`config.mk`:
```
export PLATFORM = ihp-sg13g2
export DESIGN_NAME = wm_sram_1rw1r
export DESIGN_NICKNAME = d
export VERILOG_FILES = /design/src/rtl/wm_sram_1rw1r.sv
export SDC_FILE = /design/constraint.sdc
export NUM_CORES = 2
export LEC_CHECK = 0
export ABC_CLOCK_PERIOD_IN_PS = 2910
export CAP_MARGIN = 20
export CORE_ASPECT_RATIO = 0.9
export CORE_MARGIN = 24
export CORE_UTILIZATION = 45
export CTS_BUF_LIST = sg13g2_buf_16
export DETAILED_ROUTE_END_ITERATION = 8
export DONT_BUFFER_PORTS = 1
export PLACE_DENSITY = 0.63
export SLEW_MARGIN = 5
export SYNTH_ARGS = -nofsm -noshare
export SYNTH_HDL_FRONTEND = slang
export SYNTH_SLANG_ARGS = --single-unit
```
`constraint.sdc`:
```
create_clock -name clk0 -period 2.91 [get_ports clk0]
set_input_delay 0.291 -clock clk0 [delete_from_list [all_inputs] [get_ports clk0]]
set_output_delay 0.291 -clock clk0 [all_outputs]
set_load 0.005 [all_outputs]
```
`src/rtl/wm_sram_1rw1r.sv`:
```
// Single-clock SRAM with one read/write port and one read-only port, optional
// power-on clear sequence, registered outputs and access-error reporting.
module wm_sram_1rw1r #(
    parameter int DATA_WIDTH     = 16,
    parameter int NUM_WORDS      = 200,
    parameter int ADDR_WIDTH     = 8,
    parameter int WMASK_WIDTH    = 2,
    parameter int CLEAR_ON_RESET = 1
) (
    input  logic                   clk0,
    input  logic                   rst0_n,
    input  logic                   csb0,
    input  logic                   web0,
    input  logic [WMASK_WIDTH-1:0] wmask0,
    input  logic [ADDR_WIDTH-1:0]  addr0,
    input  logic [DATA_WIDTH-1:0]  din0,
    output logic [DATA_WIDTH-1:0]  dout0,
    output logic                   dout0_valid,
    input  logic                   csb1,
    input  logic [ADDR_WIDTH-1:0]  addr1,
    output logic [DATA_WIDTH-1:0]  dout1,
    output logic                   dout1_valid,
    output logic                   ready,
    output logic                   collision,
    output logic                   addr_err
);

    // state   | meaning
    // ST_INIT | clearing word r_init_cnt, accesses ignored
    // ST_RUN  | normal operation, accesses accepted once r_ready is set

    localparam int                    LP_LANE = DATA_WIDTH / WMASK_WIDTH;
    localparam logic [ADDR_WIDTH:0]   LP_NUM  = (ADDR_WIDTH + 1)'(NUM_WORDS);
    localparam logic [ADDR_WIDTH-1:0] LP_LAST = ADDR_WIDTH'(NUM_WORDS - 1);

    typedef enum logic {
        ST_INIT = 1'b0,
        ST_RUN  = 1'b1
    } state_t;

    localparam state_t LP_RST_STATE = (CLEAR_ON_RESET != 0) ? ST_INIT : ST_RUN;

    state_t                  r_state;
    state_t                  w_state_nxt;
    logic [ADDR_WIDTH-1:0]   r_init_cnt;
    logic [ADDR_WIDTH-1:0]   w_init_cnt_nxt;
    logic                    w_clr_we;
    logic                    r_ready;
    logic [DATA_WIDTH-1:0]   r_mem [NUM_WORDS];

    logic w_rd0;
    logic w_wr0;
    logic w_rd1;
    logic w_in0;
    logic w_in1;
    logic w_col;
    logic w_err;

    always_ff @(posedge clk0 or negedge rst0_n) begin
        if (!rst0_n) begin
            r_state    <= LP_RST_STATE;
            r_init_cnt <= '0;
            r_ready    <= 1'b0;
        end else begin
            r_state    <= w_state_nxt;
            r_init_cnt <= w_init_cnt_nxt;
            r_ready    <= (w_state_nxt == ST_RUN);
        end
    end

    always_comb begin
        w_state_nxt    = r_state;
        w_init_cnt_nxt = r_init_cnt;
        w_clr_we       = 1'b0;
        case (r_state)
            ST_INIT: begin
                w_clr_we       = 1'b1;
                w_init_cnt_nxt = r_init_cnt + 1'b1;
                if (r_init_cnt == LP_LAST) begin
                    w_state_nxt = ST_RUN;
                end
            end
            default: begin
                w_state_nxt = ST_RUN;
            end
        endcase
    end

    assign ready = r_ready;
    assign w_rd0 = r_ready & ~csb0 & web0;
    assign w_wr0 = r_ready & ~csb0 & ~web0;
    assign w_rd1 = r_ready & ~csb1;
    assign w_in0 = ({1'b0, addr0} < LP_NUM);
    assign w_in1 = ({1'b0, addr1} < LP_NUM);
    assign w_col = w_wr0 & w_rd1 & (addr0 == addr1);
    // Both ports out of range on one edge still yields a single pulse.
    assign w_err = (r_ready & ~csb0 & ~w_in0) | (w_rd1 & ~w_in1);

    // Array has no reset so contents can survive reset when clearing is disabled.
    always_ff @(posedge clk0) begin
        if (w_clr_we) begin
            r_mem[r_init_cnt] <= '0;
        end else if (w_wr0 && w_in0) begin
            for (int k = 0; k < WMASK_WIDTH; k++) begin
                if (wmask0[k]) begin
                    r_mem[addr0][k*LP_LANE +: LP_LANE] <= din0[k*LP_LANE +: LP_LANE];
                end
            end
        end
    end

    always_ff @(posedge clk0 or negedge rst0_n) begin
        if (!rst0_n) begin
            dout0       <= '0;
            dout1       <= '0;
            dout0_valid <= 1'b0;
            dout1_valid <= 1'b0;
            collision   <= 1'b0;
            addr_err    <= 1'b0;
        end else begin
            dout0_valid <= w_rd0;
            dout1_valid <= w_rd1;
            collision   <= w_col;
            addr_err    <= w_err;
            if (w_rd0) begin
                dout0 <= w_in0 ? r_mem[addr0] : '0;
            end
            if (w_rd1) begin
                dout1 <= w_in1 ? r_mem[addr1] : '0;
            end
        end
    end

endmodule

```
# Word level (Yosys, flattened, before mapping)
# Memories as Yosys holds them, arrays and structs flattened.
# Cells that the tools add are included.
[totals]
memories = 1
reg_bits = 45
ram_bits = 3200
elab_cells = 46
input_bits = 39
output_inout_bits = 37
[mem_list]
columns = ["name", "words", "word_bits", "read_ports", "rd_clocked_by_memory_dff", "write_ports", "line", "source"]
rows = [
  ["r_mem", 200, 16, 2, 0, 1, "49", "logic [DATA_WIDTH-1:0] r_mem [NUM_WORDS];"],
]
[op_classes]
reduce_logical = 2
n_addsub = 1
magnitude_cmp = 2
mux = 16
bitwise = 14
n_eq_ne = 2
[ops]
columns = ["op", "count"]
rows = [
  ["16-bit 2-to-1 mux", 3],
  ["8-bit less-than comparator (second input constant)", 2],
  ["16-bit OR reduction", 1],
  ["1-bit 2-to-1 mux", 11],
  ["8-bit by 1-bit adder with 8-bit output (second input constant)", 1],
  ["1-bit bitwise AND", 8],
  ["8-bit == test", 1],
  ["8-bit == test (second input constant)", 1],
  ["8-bit 2-to-1 mux", 1],
  ["1-bit NOT", 5],
  ["2-bit 2-to-1 mux", 1],
  ["1-bit logical AND", 1],
  ["1-bit bitwise OR", 1],
]

# Longest topological paths before layout
[logic_depth]
ltp_word = 9
ltp_mapped = 17
mapped_depth_nobuf = 8

# Least setup slack after synthesis
# No wires, ideal clock.
[synth_path]
path_kind = "input port to flip-flop"
startpoint = "in addr0[3]"
endpoint = "mem r_mem[65][10]"
t_arrival_ns = 1.816
required_ns = 2.792
path_slack_ns = 0.976
path_buffers = 9
setup_time_ns = 0.118
stages = 16
path_cell_list = "buf_8 or3_1 buf_4 a21oi_2 nand3_1 buf_4 buf_16 buf_16 mux2_1 buf_8 nand3_1 buf_8 buf_8 or2_1 buf_8 mux2_1"
[synth_via]
elab_chain_cells = 7
word_cells_on_any_way = 12
classes_between = "order compare: 1; mux: 9; reduce/logical: 2"
[synth_rtl]
columns = ["element", "line", "source"]
rows = [
  ["from (decl)", "15", "input logic [ADDR_WIDTH-1:0] addr0,"],
  ["8-bit less-than comparator", "93", "assign w_in0 = ({1'b0, addr0} < LP_NUM);"],
  ["1-bit logical AND", "103", "end else if (w_wr0 && w_in0) begin"],
  ["1-bit 2-to-1 mux", "103", ""],
  ["1-bit 2-to-1 mux", "101", "if (w_clr_we) begin"],
  ["1-bit 2-to-1 mux (implied by the code)", "106", "r_mem[addr0][k*LP_LANE +: LP_LANE] <= din0[k*LP_LANE +: LP_LANE];"],
  ["16-bit OR reduction (no line)", "n/a", ""],
  ["16-bit 2-to-1 mux (no line), or another cell as far along", "n/a", ""],
  ["to (decl)", "49", ""],
]
# Parallel ways exist; a longest one is shown, timed or not.

# Worst setup path in the final report
[layout_path]
startpoint = "in addr1[5]"
endpoint = "reg dout1[2]"
[layout_via]
elab_chain_cells = 2
word_cells_on_any_way = 3
classes_between = "order compare: 1; mux: 1; memory: 1"
[layout_rtl]
columns = ["element", "line", "source"]
rows = [
  ["from (decl)", "20", "input logic [ADDR_WIDTH-1:0] addr1,"],
  ["memory 200 x 16 bit / 8-bit less-than comparator (equally long branches)", "n/a", ""],
  ["16-bit 2-to-1 mux (*)", "129", "dout1 <= w_in1 ? r_mem[addr1] : '0;"],
  ["to (signal assigned)", "129", ""],
  ["to (decl)", "21", "output logic [DATA_WIDTH-1:0] dout1,"],
]
# Every way passes the cells marked *; elsewhere a longest branch is shown, timed or not.
# A chain may end at the register's enable or synchronous reset.

==> flow_summary.json <==
{
  "p_seq_share_pct": 56.7,
  "cellLeakagePower_nw": 23840,
  "cp_common_cell": "buf_1",
  "rsz0062_at_grt": "yes",
  "dp_cells": 17160,
  "vias": 124600,
  "power_frac_clock_pct": 37.7,
  "synth_largest_area_cell": "dfrbpq_1",
  "synth-seq-area-share_pct": 48.10,
  "numPortBuffers": 0,
  "min_path_type": "in2reg",
  "track_usage_pct": 14.40,
  "slew_viol_final": 0,
  "ys.flop_type": "dfrbpq_1",
  "antenna_left": 0,
  "outcome": "finished, violations left",
  "hold_path_depth": 2,
  "start_util_pct": 45.23,
  "p_sw_share_pct": 16.18,
  "crit_path_top_delay_cell": "buf_1",
  "wl_metal4_um": 52650,
  "violations": "max-fanout violations, negative setup slack",
  "chipWidth_um": 951.4,
  "crit_fanout": 8,
  "clk_pin_slew_ns": 0.03,
  "routed_via_density": 6.998,
  "synth_top_area_share_pct": 48.10,
  "drc_errors": 0,
  "tightest_slew_ns": 0.8142,
  "critPathMaxStageDelay_ns": 0.46,
  "synth_area_sq_um": 330500,
  "htreeDepth": 6,
  "synth.avg_cell_area_sq_um": 26.30,
  "powerDensity_nw_per_um2": 266.6,
  "detail_route.wl_per_cell_um": 53.91,
  "vdd_drop_max_uv": 10370,
  "dr_wl_metal3_um": 463400,
  "seqCellArea_sq_um": 159000,
  "row_count": 214,
  "fill_cells": 36490,
  "yosys_warnings": 1,
  "syn-instance-count": 12570,
  "r2r.worst_path.cells": 6,
  "gr-total-overflow": 0,
  "layoutNonFillerInstCount": 17800,
  "detail_route.wirelength.metal2_um": 437800,
  "cts_tree": "built",
  "critPathArrivalTime_ns": 3.36,
  "cts_made_buffers": 475,
  "fmax_mhz": 340.3,
  "hold_viol_final": 0,
  "taps": 0,
  "switchingPower_mw": 17.24,
  "start_kind": "input port",
  "worstPathRequired_ns": 3.33,
  "grt_pass1_vias": 126600,
  "p_int_mw": 89.28,
  "place_congestion": 0.5463,
  "fin_ws_ns": -0.02888,
  "dr.pass1.iters": 5,
  "grt_pass1_wl_um": 1279000,
  "layout-drive-gt1-share_pct": 15.00,
  "die_h_um": 861.0,
  "skew_ns": 0.02144,
  "ys_ff_latch": 3245,
  "cp_cell_sequence": "buf_8, buf_1, buf_1, buf_8, buf_1, buf_1, buf_1, nor2_1, buf_8, nand3_1, nand4_1, a221oi_1, nor3_1, a21o_1",
  "clock-sinks": 3245,
  "pin_count": 76,
  "multi_input_area_sq_um": 148500,
  "min_period_ns": 2.939,
  "crit_type": "in2reg",
  "coreArea_sq_um": 730700,
  "slew_headroom_pct": 67.53,
  "drtIter0Drc": 9840,
  "clk_path_buf_depth": 4,
  "drv_fanout": 4,
  "grt_max_degree": 159,
  "root_buffer": "buf_16",
  "power_frac_comb_pct": 5.6,
  "drv_cap": 0,
  "ys_top_cells_by_area": "dfrbpq_1 (48%), mux2_1 (19%), mux4_1 (18%)",
  "nets": 17710,
  "setup_violations": 2,
  "fin_crit_sh_pct": 101.0,
  "end_kind": "flop",
  "antenna_found_initial": 40,
  "ys_types": 37,
  "clk_latency_ns": 0.54,
  "finalWirelength_um": 959500,
  "hpwl_um": 732400,
  "total_power_mw": 106.5,
  "die_area_sq_um": 819200,
  "syn2layout_area_growth_pct": 20.93
}
==> worst max-delay path, delay by kind of cell <==
kind            cells  cell delay [ns]
buf+inv             8             2.02
simple gates        4             0.58
compound gates      2             0.42
==> what timing repair did <==
item                       in CTS  in global routing
setup buffers                   4                 19
hold buffers                   29                  0
setup endpoints to repair    3234                256
pin swaps                      22                 26
resized for setup             277                 93
gates cloned                    0                  0
hold endpoints to repair       89                  0
==> layout by cell type, fill, tap and decap left out, types with 409 or more instances in the layout <==
| master | instances |
|---|---|
| mux2_1 | 3503 |
| dfrbpq_1 | 3245 |
| tiehi | 3200 |
| mux4_1 | 1561 |
| buf_1 | 942 |
| buf_8 | 751 |
| buf_4 | 649 |
| buf_16 | 643 |
| buf_2 | 515 |
| o21ai_1 | 448 |
| nand2b_1 | 409 |
==> Yosys cell counts, types with 50 or more instances <==
master       n
a22oi_1    221
nand3_1    144
nand2_1    215
a221oi_1   165
o21ai_1    448
buf_4      325
nand2b_2    60
buf_1      265
nor3_1      50
buf_2      550
or2_1      331
nand4_1     54
nor2_1     143
buf_8      413
mux4_1    1561
nand2b_1   409
a21oi_1    164
dfrbpq_1  3245
mux2_1    3503
and2_1      68
==> final timing paths <==
path | start | to | slack, ns
max | addr1[5] | dout1[2]$_DFFE_PN0P_ | -0.03
max reg2reg | ready$_DFF_PN0_ | dout0[15]$_DFFE_PN0P_ | 0.67
min in group asynchronous | rst0_n | collision$_DFF_PN0_ | 0.43
min | addr0[7] | dout0[14]$_DFFE_PN0P_ | 0.02
max in group asynchronous | rst0_n | dout0[6]$_DFFE_PN0P_ | 1.86
min reg2reg | r_mem[39][0]$_DFFE_PP_ | r_mem[39][0]$_DFFE_PP_ | 0.33
==> registers in the layout, indices dropped and copies added, names as in the netlist, 8 cells and up <==
register and flops:
r_mem 3200, dout0 16, dout1 16, r_init_cnt 8
==> through the flow <==
stage / cell area [sq um] / setup TNS [ns] / hold WS (ns) / setup slack [ns] / utilization, %
final: 399700 / -0.04856 / 0.01890 / -0.02888 / 54.70
after global routing: 399700 / -46.40 / 0.01216 / -0.1915 / 54.70
after CTS: 398500 / -0.04282 / 0.002825 / -0.04282 / 54.54
after detailed placement: 373400 / -4514.45 / 0.3183 / -3.496 / 51.10
after global placement: 373200 / -4436.75 / 0.3112 / -3.468 / 51.07
after floorplan: 353700 / 0 / 0.2698 / 0.9765 / -
==> power by group through the flow <==
stage          combinational (mW)  clock [mW]  sequential [mW]
2_1_floorplan                4.05           0             60.9
3_3_place_gp                 5.73           0             60.9
3_5_place_dp                 5.76           0             60.9
4_1_cts                      5.87        39.8             60.4
5_1_grt                      6.30        41.4             60.4
6_report                     6.01        40.1             60.4
==> routing by layer <==
| metal | vias up | track usage, % | part of all wire (%) |
|---|---|---|---|
| Metal5 | - | 0.1906 | 0.59 |
| Metal4 | 260 | 1.146 | 5.5 |
| Metal3 | 4499 | 25.42 | 48 |
| Metal2 | 60930 | 31.36 | 46 |
| Metal1 | 58870 | - | - |
==> cells by family after synthesis <==
family	count (synthesis)	synth area share [%]
other cells	1	0.002196
xor+xnor	16	0.07027
compound gates	1033	3.265
mux	5064	37.23
simple gates	1582	4.349
buf+inv	1628	6.988
flops	3245	48.10
==> cell type report <==
| type | instances | share of cell area, % |
|---|---|---|
| timing repair buffer | 3012 | 11.22 |
| multi-input combinational | 7695 | 37.16 |
| antenna | 86 | 0.1171 |
| inverter | 42 | 0.05720 |
| sequential | 3245 | 39.77 |
| tie | 3200 | 5.810 |
| clock inverter | 1 | 0.002724 |
| clock buffer | 517 | 5.867 |
(Power assumes the default switching activity.)
